==> config.mk <==
export PLATFORM = asap7
export DESIGN_NAME = fp16_div_unit
export DESIGN_NICKNAME = d
export VERILOG_FILES = /design/src/rtl/fp16_pkg.sv /design/src/rtl/fp16_div_step.sv /design/src/rtl/fp16_div_unit.sv
export SDC_FILE = /design/constraint.sdc
export NUM_CORES = 1
export LEC_CHECK = 0
export ABC_AREA = 1
export BUFFER_PORTS_ARGS = -buffer_cell BUFx4_ASAP7_75t_R
export CAP_MARGIN = 20
export CORE_ASPECT_RATIO = 1.5
export CORE_MARGIN = 1
export CORE_UTILIZATION = 40
export CORNER = TC
export DETAILED_ROUTE_END_ITERATION = 12
export GPL_TIMING_DRIVEN = 0
export SLEW_MARGIN = 10
export SYNTH_ARGS = -nofsm -noshare
export SYNTH_HDL_FRONTEND = slang
export SYNTH_SLANG_ARGS = --single-unit
export TNS_END_PERCENT = 5
==> constraint.sdc <==
# times in ps, capacitances in fF
create_clock -name clk -period 628 [get_ports clk]
set_input_delay 31.4 -clock clk [delete_from_list [all_inputs] [get_ports clk]]
set_output_delay 31.4 -clock clk [all_outputs]
set_load 0.5 [all_outputs]
==> src/rtl/fp16_pkg.sv <==
// Shared FP16 field layout, exponent constants and the divider state encoding.
package fp16_pkg;

   localparam int EXP_W     = 5;
   localparam int FRAC_W    = 10;
   localparam int BIAS      = 15;
   localparam int EXP_MAX   = 31;
   localparam int DIV_ITERS = 12;

   localparam int SIGN_BIT  = 15;
   localparam int EXP_MSB   = 14;
   localparam int EXP_LSB   = 10;
   localparam int FRAC_MSB  = 9;
   localparam int FRAC_LSB  = 0;

   typedef enum logic [1:0] {
      IDLE,
      DIVIDE,
      NORM,
      DONE
   } div_state_t;

endpackage

==> src/rtl/fp16_div_step.sv <==
// One restoring-division iteration: conditional subtract of the divisor, then shift left.
module fp16_div_step
   import fp16_pkg::*;
(
   input  logic [FRAC_W+1:0] rem,
   input  logic [FRAC_W:0]   mb,
   output logic [FRAC_W+1:0] next_rem,
   output logic              q_bit
);

   logic [FRAC_W+1:0] diff;

   // The remainder stays below 2*mb, so the shifted value always fits in 12 bits.
   always_comb begin
      q_bit    = (rem >= {1'b0, mb});
      diff     = q_bit ? (rem - {1'b0, mb}) : rem;
      next_rem = diff << 1;
   end

endmodule

==> src/rtl/fp16_div_unit.sv <==
// Multi-cycle FP16 divider: captures operands, runs 12 restoring iterations, normalises with truncation.
module fp16_div_unit
   import fp16_pkg::*;
#(
   parameter int DATA_WIDTH = 16
)(
   input  logic                  clk,
   input  logic                  reset,
   input  logic                  start,
   input  logic [DATA_WIDTH-1:0] a,
   input  logic [DATA_WIDTH-1:0] b,
   output logic                  busy,
   output logic                  done,
   output logic [DATA_WIDTH-1:0] result,
   output logic                  div_by_zero
);

   localparam logic [3:0]        LAST_ITER = 4'(DIV_ITERS);
   localparam logic signed [7:0] BIAS_S    = 8'(BIAS);
   localparam logic signed [7:0] EXP_MAX_S = 8'(EXP_MAX);
   localparam logic [EXP_W-1:0]  EXP_ONES  = '1;

   div_state_t state;
   div_state_t state_next;

   logic [DATA_WIDTH-1:0] a_reg;
   logic [DATA_WIDTH-1:0] b_reg;
   logic [FRAC_W+1:0]     rem;
   logic [FRAC_W+1:0]     q;
   logic [3:0]            iter;

   logic [FRAC_W:0]       mb;
   logic [FRAC_W+1:0]     step_rem;
   logic                  step_bit;

   logic                  sign;
   logic                  a_zero;
   logic                  b_zero;
   logic signed [7:0]     ea_s;
   logic signed [7:0]     eb_s;
   logic signed [7:0]     exp_prov;
   logic signed [7:0]     exp_norm;
   logic [FRAC_W-1:0]     frac_norm;
   logic [DATA_WIDTH-1:0] result_next;
   logic                  dbz_next;

   assign mb = {1'b1, b_reg[FRAC_MSB:FRAC_LSB]};

   fp16_div_step u_step (
      .rem      (rem),
      .mb       (mb),
      .next_rem (step_rem),
      .q_bit    (step_bit)
   );

   always_ff @(posedge clk) begin
      if (reset) begin
         state <= IDLE;
      end else begin
         state <= state_next;
      end
   end

   always_comb begin
      state_next = state;
      busy       = 1'b1;
      done       = 1'b0;
      case (state)
         IDLE: begin
            busy = 1'b0;
            if (start) begin
               state_next = DIVIDE;
            end
         end
         DIVIDE: begin
            if (iter == LAST_ITER) begin
               state_next = NORM;
            end
         end
         NORM: begin
            state_next = DONE;
         end
         DONE: begin
            done       = 1'b1;
            state_next = IDLE;
         end
         default: begin
            state_next = IDLE;
         end
      endcase
   end

   // The first DIVIDE cycle only seeds the remainder; iterations 1..12 each retire one quotient bit.
   always_ff @(posedge clk) begin
      if (reset) begin
         a_reg       <= '0;
         b_reg       <= '0;
         rem         <= '0;
         q           <= '0;
         iter        <= '0;
         result      <= '0;
         div_by_zero <= 1'b0;
      end else begin
         case (state)
            IDLE: begin
               if (start) begin
                  a_reg <= a;
                  b_reg <= b;
                  iter  <= '0;
               end
            end
            DIVIDE: begin
               if (iter == 4'd0) begin
                  rem <= {1'b0, 1'b1, a_reg[FRAC_MSB:FRAC_LSB]};
                  q   <= '0;
               end else begin
                  rem <= step_rem;
                  q   <= {q[FRAC_W:0], step_bit};
               end
               iter <= iter + 4'd1;
            end
            NORM: begin
               result      <= result_next;
               div_by_zero <= dbz_next;
            end
            default: begin
            end
         endcase
      end
   end

   // Quotient lies in [0.5, 2); a clear top bit means one extra left shift and exponent decrement.
   always_comb begin
      sign   = a_reg[SIGN_BIT] ^ b_reg[SIGN_BIT];
      a_zero = (a_reg[EXP_MSB:EXP_LSB] == '0);
      b_zero = (b_reg[EXP_MSB:EXP_LSB] == '0);
      ea_s   = {3'b000, a_reg[EXP_MSB:EXP_LSB]};
      eb_s   = {3'b000, b_reg[EXP_MSB:EXP_LSB]};
      exp_prov = ea_s - eb_s + BIAS_S;

      if (q[FRAC_W+1]) begin
         frac_norm = q[FRAC_W:1];
         exp_norm  = exp_prov;
      end else begin
         frac_norm = q[FRAC_W-1:0];
         exp_norm  = exp_prov - 8'sd1;
      end

      dbz_next    = 1'b0;
      result_next = '0;
      if (b_zero) begin
         dbz_next    = 1'b1;
         result_next = {sign, EXP_ONES, {FRAC_W{1'b0}}};
      end else if (a_zero) begin
         result_next = '0;
      end else if (exp_norm >= EXP_MAX_S) begin
         result_next = {sign, EXP_ONES, {FRAC_W{1'b0}}};
      end else if (exp_norm <= 8'sd0) begin
         result_next = '0;
      end else begin
         result_next = {sign, 5'(exp_norm), frac_norm};
      end
   end

endmodule

==> reports/results.txt, run 1 <==
The flow ran to the end, and the final reports show no timing, DRC or antenna violations. The worst min-delay path startpoint is reset. The shortest clock period the worst path allows after layout was 546 ps; the post-cts sizing count was 0. The floorplan has 59 rows.

The internal portion of total power is 0.312 mW, and the total number of clock tree sinks is 79. Routability-driven placement finished with a final weighted congestion of 0.523. The worst register-to-register path begins at b_reg[10]$_SDFFE_PP0P_. For the starting utilization of the core area, the log shows 41.0%. The worst-path cell with the longest stage delay is FAx1_ASAP7_75t_R. For the power consumption, the log shows 0.498 mW. Hold is met by 7.05 ps.

The slew at the pin with the worst max-slew slack came out at 101 ps. In the global route stage, overall resource usage came out at 7.11%. In the routed layout, each cell is associated on average with a via count of 6.19.

Traced cell by cell, the critical path runs through INVx2 -> NAND2x2 -> FAx1 -> INVx1 -> AO221x1 -> OAI21x1 -> FAx1 -> INVx1 -> AOI21x1 -> OAI21x1 -> OAI21x1 -> INVx2 -> OAI21x1 -> BUFx6f -> NAND3x1 -> NAND2x1 -> AOI21x1. The post-layout utilization of the core came out at 47.3%. The final max-slew violation count is 0.

The run gives 0 as the final hold violation count. In this run the critical register-to-register path is captured at result[11]$_SDFFE_PP0P_. The wire-length estimate of the detail-placed layout is 1.12 mm. The largest buffer count on any clock path was 2. The fraction of power spent switching nets was 37.4%; the leakage dissipation was 72.8 nW.

The routed wirelength normalized by instance count is 1.72 µm, and the number of cells on the worst hold path is 3. The height of the die came out at 18.3 µm. Cells with a size suffix above 1 make up 36.3% of the layout. In this run the power spent charging and discharging nets is 0.186 mW. The maximum number of pins on one net before global-route repair is 15.

The reg-to-reg setup timing slack was 82 ps. The normalized max-slew margin is 68.6%, and the routed wire length is 1.34 mm. The total non-filler cell area in the finished layout is 81.3 µm².

The worst setup path is captured at a flip-flop. The logs give 65 ps for the clock latency reported for the late side of the worst-skew pair and 0 for the total grt overflow. Combinational logic is responsible for 43.3% of the overall power. The clock transition at the registers of the reported paths works out to 27 ps.

In this run the cell area of the synthesized design comes to 70.6 µm². The detailed router finished its first iteration with 87 violations. The power share of the sequential group is 35.8%, and the worst ir drop on vdd is 2.10 mV.

The type of the most critical hold path was input port to flip-flop. Measured along the x axis, the die boundary spans 12.8 µm. At the worst endpoint, the required time is 678 ps. At the end of the flow, the number of nets in the layout was 698. After layout, the worst path uses 86.9% of the clock period.

The routed layout has 4837 vias. In the synthesized netlist, the number of instances is 595. Largest stage delay on the critical path: 91 ps.

Synthesis produced a netlist with a net count of 634. Antenna violation net count after detailed routing: 0. Ratio of total power to cell area: 6130 nW/µm². Measured in cells, the most critical reg-to-reg path has a length of 17. The tools report the antenna diode instance count as 0. CTS placed an instance of BUFx4_ASAP7_75t_R at the clock tree root. The logs give 1 for the yosys synthesis warning count and 0 ps for the setup total negative slack. For this run, the top clock speed supported by timing is 1.83 GHz.

Critical path class: flip-flop to flip-flop. STA puts the critical path data arrival time at 595 ps. The number of buffer cells added on primary ports is 52, and the number of top-level design ports is 54. Excluding fillers, the count of instances in the completed layout stands at 782. After synthesis, the mean cell area works out to 0.119 µm².

After detailed placement, the total cell area comes to 79.4 µm². The number of global-route vias before repair was 4782; the total of endpoints with negative setup slack in the final report was 0. Counting distinct cell types in the post-synthesis netlist gives 31. OpenSTA, run right after detailed placement, puts the worst setup slack at 77.7 ps. Once placement completed, the tool counted placed cells totaling 765.

Max-cap violations in this run came to 0. CTS buffer count: 9. The number of hold buffers added after cts was 1; the number of fill cells in the layout was 933. The run gives 3 as the H-tree depth. After detailed routing, the number of remaining DRC violations is 0.

The region available for standard cell placement spans 172 µm². In this run the post-CTS setup repair buffer count came out at 0. The worst setup path is launched from a flip-flop. The first global-routing pass estimated 2.18 mm of wire.

Summing the sequential cell areas from Yosys gives 32.6% of the chip area. The most used cell along the critical path is OAI21x1_ASAP7_75t_R. The die covers 235 µm².

In this run the worst path has a maximum fanout of 10. The logs give 20.9% for the clock power share and 82.5 ps for the setup slack after layout. Counting flops and latches in the post-synthesis netlist gives 79.

The worst hold path terminates at rem[9]$_SDFFE_PP0P_. The largest clock skew in the final design is 4.37 ps, and the number of iterations in the first detailed-routing pass is 3. TritonCTS built the clock tree. Relative to the synthesized area, the layout overhead comes to 15.2%. Setup repair after global routing left no endpoint under its margin.
==> Yosys cell counts, drive strengths merged <==
master / count / area (µm²)
AOI22: 1 / 0.146
AOI211: 1 / 0.175
AND3: 17 / 1.49
INV: 108 / 4.80
FA: 4 / 0.816
OA211: 46 / 5.37
OA21: 37 / 3.78
DFFHQN: 79 / 23.0
NAND2: 44 / 3.91
XNOR2: 8 / 1.28
XOR2: 16 / 2.57
MAJ: 1 / 0.131
OAI21: 22 / 2.57
AO32: 2 / 0.233
BUF: 33 / 2.64
AOI221: 1 / 0.204
AO221: 1 / 0.146
NAND3: 8 / 1.28
AND4: 1 / 0.102
AO21: 24 / 2.10
OR3: 38 / 3.32
AO22: 12 / 1.57
NOR2: 38 / 3.44
AND2: 23 / 2.01
AOI21: 28 / 3.27
AND5: 2 / 0.233
==> power by group through the flow <==
stage / combinational [mW] / clock, mW / sequential [mW]
finish: 0.216 / 0.104 / 0.178
CTS: 0.218 / 0.106 / 0.178
floorplan: 0.187 / 0 / 0.183
global route: 0.227 / 0.110 / 0.179
detailed placement: 0.218 / 0 / 0.185
global placement: 0.215 / 0 / 0.185
==> placed cells by master, fill, tap and decap left out <==
cell and instances:
INVx1_ASAP7_75t_R 103, DFFHQNx1_ASAP7_75t_R 79, BUFx4_ASAP7_75t_R 61, OA211x2_ASAP7_75t_R 46
NAND2x1_ASAP7_75t_R 43, OR3x1_ASAP7_75t_R 38, OA21x2_ASAP7_75t_R 37, NOR2x1_ASAP7_75t_R 36
BUFx2_ASAP7_75t_R 31, AOI21x1_ASAP7_75t_R 28, AO21x1_ASAP7_75t_R 24, AND2x2_ASAP7_75t_R 23
OAI21x1_ASAP7_75t_R 22, AND3x1_ASAP7_75t_R 17, XOR2x2_ASAP7_75t_R 16, AO22x1_ASAP7_75t_R 12
XNOR2x2_ASAP7_75t_R 8, NAND3x1_ASAP7_75t_R 8, INVx2_ASAP7_75t_R 5, FAx1_ASAP7_75t_R 4
BUFx6f_ASAP7_75t_R 3, AO32x1_ASAP7_75t_R 2, NOR2x2_ASAP7_75t_R 2, AND5x1_ASAP7_75t_R 2
INVx3_ASAP7_75t_R 2, INVx5_ASAP7_75t_R 2, AO221x1_ASAP7_75t_R 1, NAND2x2_ASAP7_75t_R 1
MAJx2_ASAP7_75t_R 1, AOI211x1_ASAP7_75t_R 1, BUFx3_ASAP7_75t_R 1, AND4x1_ASAP7_75t_R 1
AOI221x1_ASAP7_75t_R 1, AOI22x1_ASAP7_75t_R 1, BUFx24_ASAP7_75t_R 1, INVx6_ASAP7_75t_R 1
==> area by class of cell <==
class	count	area (µm²)	share of cell area, %
Buffer	33	2.64	3.24
Clock buffer	11	1.43	1.76
Clock inverter	5	0.467	0.574
Inverter	108	4.80	5.90
Multi-Input combinational cell	375	40.1	49.4
Sequential cell	79	23.0	28.3
Tap cell	118	3.44	4.23
Timing Repair Buffer	53	5.38	6.62
==> worst max-delay path by stage <==
stage | startpoint | cells past startpoint | end | slack [ps]
3_5_place_dp | b_reg[10]$_SDFFE_PP0P_ | 15 | result[8]$_SDFFE_PP0P_ | 78
3_3_place_gp | b_reg[10]$_SDFFE_PP0P_ | 15 | result[8]$_SDFFE_PP0P_ | 92
5_1_grt | b_reg[10]$_SDFFE_PP0P_ | 15 | result[8]$_SDFFE_PP0P_ | 58
6_report | b_reg[10]$_SDFFE_PP0P_ | 17 | result[11]$_SDFFE_PP0P_ | 82
2_1_floorplan | b_reg[10]$_SDFFE_PP0P_ | 15 | result[3]$_SDFFE_PP0P_ | 130
4_1_cts | b_reg[10]$_SDFFE_PP0P_ | 15 | result[7]$_SDFFE_PP0P_ | 77
==> worst max-delay path, delay by kind of cell, from the launching register on <==
kind	cells	cell delay, ps
buffers and inverters	5	126
AND/OR/NAND/NOR	3	45
AO/OA/AOI/OAI	7	162
flip-flops	1	71
adder cells (fa/ha/maj)	2	123
==> logic make-up after synthesis <==
| family | synth area share [%] |
|---|---|
| AOI/OAI and AO/OA | 27.7 |
| buffers and inverters | 10.5 |
| DFF | 32.6 |
| adders and majority gates | 1.34 |
| xor gates and xnor gates | 5.45 |
| and+or+nand+nor | 22.4 |
==> layer usage <==
metal	vias to the layer above	GRT usage (%)	wire length, µm
M3	150	16.6	750
M4	33	1.65	67
M1	2083	-	-
M5	0	2.11	36
M7	-	0	0
M6	0	0	0
M2	2571	13.6	487
Note: power is estimated with default switching activity, not from simulation.
==> inputs of run 2 (changes only) <==
--- a/config.mk
+++ b/config.mk
@@ -10,12 +10,14 @@
 export CAP_MARGIN = 20
 export CORE_ASPECT_RATIO = 1.5
 export CORE_MARGIN = 1
-export CORE_UTILIZATION = 40
+export CORE_UTILIZATION = 34
 export CORNER = TC
 export DETAILED_ROUTE_END_ITERATION = 12
 export GPL_TIMING_DRIVEN = 0
 export SLEW_MARGIN = 10
 export SYNTH_ARGS = -nofsm -noshare
 export SYNTH_HDL_FRONTEND = slang
+export SYNTH_HIERARCHICAL = 1
+export SYNTH_MINIMUM_KEEP_SIZE = 0
 export SYNTH_SLANG_ARGS = --single-unit
 export TNS_END_PERCENT = 5
==> constraint.sdc (replaced) <==
# times in ps, capacitances in fF
create_clock -name clk -period 680 [get_ports clk]
set_input_delay 34 -clock clk [delete_from_list [all_inputs] [get_ports clk]]
set_output_delay 34 -clock clk [all_outputs]
set_load 0.5 [all_outputs]
==> reports/results.txt, run 2 <==
The flow ran to the end, and the final reports show no timing, DRC or antenna violations. For the number of iterations in the first detailed-routing pass, the log shows 2 (-1). Capture point of the worst path: result[15]$_SDFFE_PP0P_. The antenna diode instance count is 0 (unchanged), and the routed wire length is 1.48 mm (+10%). The slew at the pin with the worst max-slew slack works out to 109 ps (+8.33 ps).

The worst ir drop on vdd was 1.57 mV (-25%). The largest clock skew in the final design was 4.79 ps (+0.419 ps); the CTS buffer count was 9 (unchanged). TritonCTS built the clock tree. The run gives 5222 (+9.2%) as the number of global-route vias before repair. The critical register-to-register path startpoint is a_reg[10]$_SDFFE_PP0P_. The global-route wire length before repair was 2.42 mm (+11%); the number of distinct library cell variants in the gate-level netlist after synthesis was 35 (+13%). The number of hold buffers added after cts is 33 (+32), and the area growth from synthesis to layout is 17.9%.

The global placement routability congestion is 0.511 (-2.3%). Clock latency reported for the late side of the worst-skew pair: 66 ps (+2 ps). The via-per-instance ratio works out to 6.07 (-1.8%). The largest stage delay on the critical path is 71 ps (-20 ps), and the ratio of total power to cell area is 6400 nW/µm² (+4.4%). The H-tree depth was 3 (unchanged). Clock tree synthesis selected as its root buffer the cell BUFx4_ASAP7_75t_R. The net count of the finished layout is 761 (+9.0%), and the proportion of synthesized flip-flops having asynchronous set or reset is 0% (unchanged).

The largest buffer count on any clock path is 2 (unchanged). The worst register-to-register path ends at result[15]$_SDFFE_PP0P_. The yosys synthesis warning count came out at 33 (+32). Top flip-flop cell by instance count after synthesis: DFFHQNx1_ASAP7_75t_R. The run gives 79 (unchanged) as the total number of clock tree sinks. The netlist area before placement is 74.9 µm² (+6.1%). Worst-path cell with the longest stage delay: FAx1_ASAP7_75t_R. The run gives 75.1 nW (+3.1%) as the leakage dissipation. The register bit total from synthesis was 79 (unchanged). The cell type with the highest aggregate area in the netlist was DFFHQNx1_ASAP7_75t_R. The run gives 34.4% (-6.7 points) as the starting utilization of the core area. The maximum number of pins on one net before global-route repair is 15 (unchanged).

Number of buffer cells added on primary ports: 52 (unchanged). The run gives 732 ps (+54 ps) as the required time of the worst setup path. In this run the worst hold path is classified as input port to flip-flop. Peak fanout along the critical path: 5 (-5). Area fraction of the dominant cell type after synthesis: 30.8% (-1.9 points). The aggregate global-route resource usage was 6.65% (-0.46 points); the worst-case reg-to-reg path depth was 20 (+3).

In the post-synthesis netlist, the cell with the most instances is INVx1_ASAP7_75t_R. The period utilization works out to 95.0% (+8.1 points). The run gives 0 (unchanged) as the post-CTS setup buffer count. The reg-to-reg setup timing slack is 34 ps (-49 ps), and the residual DRC count is 0 (unchanged).

The routed wirelength normalized by instance count was 1.71 µm (-0.11%). The number of cells on the worst hold path came out at 3 (unchanged). For the final max-slew violation count, the log shows 0 (unchanged). The critical path class is flip-flop to flip-flop.

Number of violations of the max-capacitance limit: 0 (unchanged). The critical path goes through INVx1 -> NOR2x1 -> INVx1 -> FAx1 -> NOR2x1 -> OA22x2 -> FAx1 -> INVx1 -> AND3x1 -> FAx1 -> INVx1 -> NAND2x1 -> NOR2x1 -> NAND2x1 -> AOI21x1 -> AOI21x1 -> NAND2x1 -> AOI21x1 -> NAND2x1 -> AOI21x1. In the layout the commonest cells are INVx1_ASAP7_75t_R, DFFHQNx1_ASAP7_75t_R, OA21x2_ASAP7_75t_R.

The clock transition at the registers of the reported paths was 28 ps (about the same). Setup repair after global routing left no endpoint under its margin. The fraction of layout instances using a drive strength above 1 was 38.9% (+2.6 points). The floorplan die area came out at 285 µm² (+21%). The height of the die was 20.2 µm (+10%). Yosys attributes the largest share of cell area to DFFHQNx1_ASAP7_75t_R, OA21x2_ASAP7_75t_R, AOI21x1_ASAP7_75t_R. The library cell used most frequently in the layout, excluding fill and tap cells, is INVx1_ASAP7_75t_R. The tools report the critical path capture point type as a flip-flop. Post-synthesis instance total: 625 (+5.0%).

The width of the chip was 14.1 µm (+9.9%); the number of top-level design ports was 54 (unchanged). The violation count after the first detailed-route iteration is 70 (-20%), and the setup total negative slack is 0 ps (unchanged). The sum of net half-perimeters after detailed placement is 1.21 mm (+8.1%), and the normalized max-slew margin is 66.0% (-2.6 points). The tools report the site row count as 67 (+14%).

The logs give 698 ps (+103 ps) for the arrival time reported for the critical path endpoint and 0 (unchanged) for the antenna violation net count after detailed routing. The overall via count from detail_route came out at 5230 (+8.1%). The launch point of the worst path is a_reg[10]$_SDFFE_PP0P_. The shortest clock period the worst path allows after layout was 646 ps (+101 ps).

Final hold violation count: 0 (unchanged). The power consumption came out at 0.565 mW (+13%). The core region area came out at 218 µm² (+27%).

The total of endpoints with negative setup slack in the final report was 0 (unchanged); the part of the Yosys area used for sequential elements was 30.8% (-1.9 points). The type of element launching the critical path was a flip-flop. The mean instance size in the synthesized netlist is 0.120 µm² (+0.98%), and the post-cts sizing count is 0 (unchanged).

Highest attainable clock frequency: 1.55 GHz (-16%). Total grt overflow: 0 (unchanged). The commonest cells after synthesis are INVx1_ASAP7_75t_R, DFFHQNx1_ASAP7_75t_R, OA21x2_ASAP7_75t_R.
[run 2: where the power goes]
group	switching (mW)	total, mW	internal, mW	leakage [nW]
clock network	0.0535	0.0905	0.0370	2.11
registers	0.00895	0.170	0.161	17.7
logic	0.170	0.304	0.134	55.3
total	0.232	0.565	0.332	75.1
[run 2: kinds of logic (layout without fill, tap and decap cells)]
kind of cell | count (synthesis) | after routing | synth area share, %
simple gates | 120 | 120 | 16.3
compound gates | 233 | 233 | 32.9
other cells | 2 | 3 | 0.117
xor+xnor | 35 | 35 | 7.55
fa+ha+maj | 5 | 5 | 1.27
buf+inv | 151 | 252 | 11.1
flops | 79 | 79 | 30.8
[run 2: critical path: cells and delay by family (launching register included)]
kind	cells	cell delay [ps]
buf+inv	4	92
simple gates	8	170
fa+ha+maj	3	187
flops	1	65
compound gates	5	116
[run 2: cell type report]
class,count,area [µm²]
multi-input combinational,393,43.5
clock inverter,5,0.481
clock buffer,11,1.24
timing repair buffer,85,7.71
fill,1117,130
tap,134,3.91
tie,3,0.131
inverter,116,5.07
buffer,35,3.22
sequential,79,23.0
[run 2: how the worst min path moves through the flow]
stage / startpoint / end / slack, ps
CTS: b[8] / b_reg[8]$_SDFFE_PP0P_ / 9
floorplan: a[12] / a_reg[12]$_SDFFE_PP0P_ / 45
global route: a[12] / a_reg[12]$_SDFFE_PP0P_ / 7
global placement: result[11]$_SDFFE_PP0P_ / result[11]$_SDFFE_PP0P_ / 66
finish: b[1] / b_reg[1]$_SDFFE_PP0P_ / 11
detailed placement: result[4]$_SDFFE_PP0P_ / result[4]$_SDFFE_PP0P_ / 66
[run 2: through the flow]
step | setup WS [ps] | utilization (%) | cells | hold slack, ps | area (µm²)
after floorplan | 87.1 | - | 626 | 44.8 | 74.9
after global placement | 42.2 | 38.6 | 812 | 66.3 | 84.2
after detailed placement | 33.2 | 38.6 | 812 | 66.3 | 84.2
after CTS | 30.8 | 40.5 | 861 | 9.47 | 88.3
after global routing | 6.41 | 40.5 | 861 | 6.67 | 88.3
final | 33.9 | 40.5 | 861 | 11.0 | 88.3
[run 2: per-layer routing]
metal | routed length, µm | track usage, % | vias up
M5 | 39 | 2.03 | 0
M6 | 0 | 0 | 0
M4 | 65 | 1.77 | 37
M1 | - | - | 2211
M3 | 837 | 15.4 | 144
M7 | 0 | 0 | -
M2 | 534 | 12.7 | 2838
==> inputs of run 3 (changes only) <==
--- a/config.mk
+++ b/config.mk
@@ -14,6 +14,7 @@
 export CORNER = TC
 export DETAILED_ROUTE_END_ITERATION = 12
 export GPL_TIMING_DRIVEN = 0
+export REMOVE_ABC_BUFFERS = 1
 export SLEW_MARGIN = 10
 export SYNTH_ARGS = -nofsm -noshare
 export SYNTH_HDL_FRONTEND = slang
==> constraint.sdc (replaced) <==
# times in ps, capacitances in fF
create_clock -name clk -period 680 [get_ports clk]
set_input_delay 0 -clock clk [delete_from_list [all_inputs] [get_ports clk]]
set_output_delay 0 -clock clk [all_outputs]
set_load 0.5 [all_outputs]
==> reports/results.txt, run 3 (same netlist as run 2, synthesis figures left out) <==
The flow ran to the end, and the final reports show no timing, DRC or antenna violations. The library cell used most frequently in the layout, excluding fill and tap cells, is INVx1_ASAP7_75t_R. Largest clock skew in the final design: 6.65 ps (+1.86 ps). The tools report the critical register-to-register path startpoint as a_reg[10]$_SDFFE_PP0P_. The tools report the total of endpoints with negative setup slack in the final report as 0 (unchanged). The worst hold path begins at a[7].

The net count of the finished layout was 798 (+4.9%). The period utilization was 94.1% (-0.86 points); the final max-slew violation count was 0 (unchanged). The run gives 285 µm² (unchanged) as the floorplan die area. Violation count after the first detailed-route iteration: 90 (+29%). The ratio of total power to cell area is 6220 nW/µm² (-2.8%), and the global placement routability congestion is 0.517 (+1.1%).

The number of buffer cells added on primary ports was 53 (+1.9%). The sum of net half-perimeters after detailed placement was 997 µm (-17%); the starting utilization of the core area was 34.4% (unchanged). The buffer type at the clock tree root is BUFx4_ASAP7_75t_R. Maximum number of pins on one net before global-route repair: 39 (+24).

Total number of clock tree sinks: 79 (unchanged). The run gives 6.23% (-0.42 points) as the aggregate global-route resource usage. The run gives 772 µm (-7.8%) as the M3 wire length. Critical path class: flip-flop to flip-flop. The peak fanout along the critical path came out at 5 (unchanged).

For the antenna violation net count after detailed routing, the log shows 0 (unchanged). The setup total negative slack was 0 ps (unchanged); the M4 wire length was 51 µm (-22%). The run gives -24.7 ps (-57.8 ps) as the pre-CTS setup slack. For the flip-flop and latch area, the log shows 23.0 µm² (unchanged). The launch point of the worst path is a_reg[10]$_SDFFE_PP0P_.

The logs give 1.56 GHz (+0.92%) for the highest attainable clock frequency and 30.4% (-36 points) for the normalized max-slew margin. The area taken by multi-input logic gates was 43.5 µm² (unchanged). Number of violations of the max-capacitance limit: 0 (unchanged). The tools report the required time of the worst setup path as 733 ps (about the same).

The library cells used most frequently in the layout, excluding fill and tap cells, are INVx1_ASAP7_75t_R, BUFx2_ASAP7_75t_R, DFFHQNx1_ASAP7_75t_R. The run gives 54 (unchanged) as the number of top-level design ports. The tools report the H-tree depth as 3 (unchanged). The slew at the pin with the worst max-slew slack is 223 ps (+114 ps). The clock power share is 18.2% (+2.2 points). Antenna diode instance count: 0 (unchanged). The clock transition at the registers of the reported paths was 29 ps (+2 ps).

The run gives 77.8 nW (+3.6%) as the leakage dissipation. The cell family with the largest share of critical-path delay is adder cells. The number of global-route vias before repair came out at 5495 (+5.2%). The fraction of layout instances using a drive strength above 1 is 42.1% (+3.2 points). The signal on the critical path passes through INVx1 -> NOR2x1 -> INVx1 -> FAx1 -> NOR2x1 -> OA22x2 -> FAx1 -> INVx1 -> AND3x1 -> FAx1 -> INVx1 -> NAND2x1 -> NOR2x1 -> NAND2x1 -> AOI21x1 -> AOI21x1 -> NAND2x1 -> AOI21x1 -> NAND2x1 -> AOI21x1.

The setup slack after layout was 39.8 ps (+5.87 ps); the fraction of power spent switching nets was 41.1% (about the same). For the global-route wire length before repair, the log shows 2.34 mm (-3.0%). The CTS buffer count is 9 (unchanged).

The overall via count from detail_route is 5305 (+1.4%), and the largest buffer count on any clock path is 2 (unchanged). The critical path ends at result[11]$_SDFFE_PP0P_. TritonCTS built the clock tree. Critical path capture point type: a flip-flop.

The run gives 1147 (+2.7%) as the number of fill cells in the layout. For the reg-to-reg setup timing slack, the log shows 40 ps (+6 ps). Setup repair after global routing left no endpoint under its margin.

The routed wirelength normalized by instance count is 1.51 µm (-12%). The tools report the power share of the sequential group as 30.1% (about the same). The tools report the residual DRC count as 0 (unchanged). Area growth from synthesis to layout: 22.1%. The shortest clock period the worst path allows after layout is 640 ps (-5.87 ps), and the routed wire length is 1.36 mm (-8.2%). The clock latency reported for the late side of the worst-skew pair is 68 ps (about the same), and the number of iterations in the first detailed-routing pass is 3 (+1). The internal portion of total power was 0.335 mW (+0.72%); the via-per-instance ratio was 5.91 (-2.7%). For the net switching power of the design, the log shows 0.234 mW (+0.59%).

The logs give 1.49 mV (-5.1%) for the worst ir drop on vdd and 51.7% (-2.1 points) for the combinational fraction of design power. The total grt overflow was 0 (unchanged). STA classifies the critical path startpoint as a flip-flop. In this run the critical register-to-register path is captured at result[11]$_SDFFE_PP0P_.

The largest stage delay on the critical path was 71 ps (about the same); the sum of buffers and inverters on the critical path was 4 (unchanged). The arrival time reported for the critical path endpoint was 693 ps (-5 ps); the critical path depth in cells was 20 (unchanged). Post-cts sizing count: 0 (unchanged). The height of the die is 20.2 µm (unchanged).

Width of the chip: 14.1 µm (unchanged). For the site row count, the log shows 67 (unchanged). The logs give 218 µm² (unchanged) for the core region area and 486 µm (-9.0%) for the length of routed wiring on M2.

The worst-case reg-to-reg path depth is 20 (unchanged). In this run the worst hold path is classified as input port to flip-flop. The post-layout utilization of the core is 42.0% (+1.4 points), and the final hold violation count is 0 (unchanged).

Worst-path cell with the longest stage delay: FAx1_ASAP7_75t_R.
-- run 3: cell types whose count changed in the layout (fill, tap and decap cells not counted), moves of 2 or more --
cell,delta
INVx5_ASAP7_75t_R,-4
INVx1_ASAP7_75t_R,-2
INVx6_ASAP7_75t_R,+2
BUFx6f_ASAP7_75t_R,-3
BUFx12f_ASAP7_75t_R,-2
CKINVDCx5p33_ASAP7_75t_R,+2
BUFx2_ASAP7_75t_R,+39
INVx2_ASAP7_75t_R,+2
-- run 3: worst min-delay path by stage --
stage	endpoint	cells past startpoint
2_1_floorplan	result[10]$_SDFFE_PP0P_	1
3_3_place_gp	b_reg[14]$_SDFFE_PP0P_	2
3_5_place_dp	b_reg[2]$_SDFFE_PP0P_	2
4_1_cts	a_reg[7]$_SDFFE_PP0P_	5
5_1_grt	a_reg[4]$_SDFFE_PP0P_	5
6_report	a_reg[7]$_SDFFE_PP0P_	5
-- run 3: worst register-to-register path, delay by kind of cell, from the launching register on --
kind / cells / stage delay, ps
compound gates: 5 / 112
fa+ha+maj: 3 / 190
buf+inv: 4 / 91
flops: 1 / 65
simple gates: 8 / 171
-- run 3: cell type report --
class	instances	area share [%]
repair buffers	157	14.6
multi-input cells	393	47.6
inverters	116	5.58
tie cells	3	0.144
clock inverters	6	1.20
well taps	134	4.27
clock buffers	10	1.48
flip-flops and latches	79	25.2
-- run 3: per-layer routing --
metal / vias up / global-route usage (%) / share of wire, %
M1: 2287 / - / -
M5: 0 / 2.22 / 3.3
M7: - / 0 / 0
M6: 0 / 0 / 0
M4: 41 / 1.16 / 3.8
M3: 134 / 14.6 / 57
M2: 2843 / 11.9 / 36
-- run 3: power by group through the flow --
| stage | Clock, mW | Sequential (mW) | Combinational [mW] |
|---|---|---|---|
| 6_report | 0.104 | 0.171 | 0.294 |
| 5_1_grt | 0.109 | 0.172 | 0.310 |
| 4_1_cts | 0.105 | 0.171 | 0.296 |
| 3_5_place_dp | 0 | 0.177 | 0.281 |
| 3_3_place_gp | 0 | 0.177 | 0.273 |
| 2_1_floorplan | 0 | 0.176 | 0.241 |
-- run 3: repair_timing --
action                     in CTS  in global routing
hold endpoints to repair       49                  0
setup buffers                   1                  0
setup endpoints to repair       5                  0
hold buffers                  101                  0
-- run 3: metrics by stage --
stage | area, µm² | total power [mW] | instances | hold slack [ps]
finish | 91.4 | 0.569 | 898 | 10.2
global route | 91.4 | 0.591 | 898 | 7.13
CTS | 91.4 | 0.572 | 898 | 7.41
detailed placement | 81.5 | 0.458 | 780 | 34.9
global placement | 81.0 | 0.451 | 778 | 34.9
floorplan | 71.7 | 0.417 | 591 | -5.29
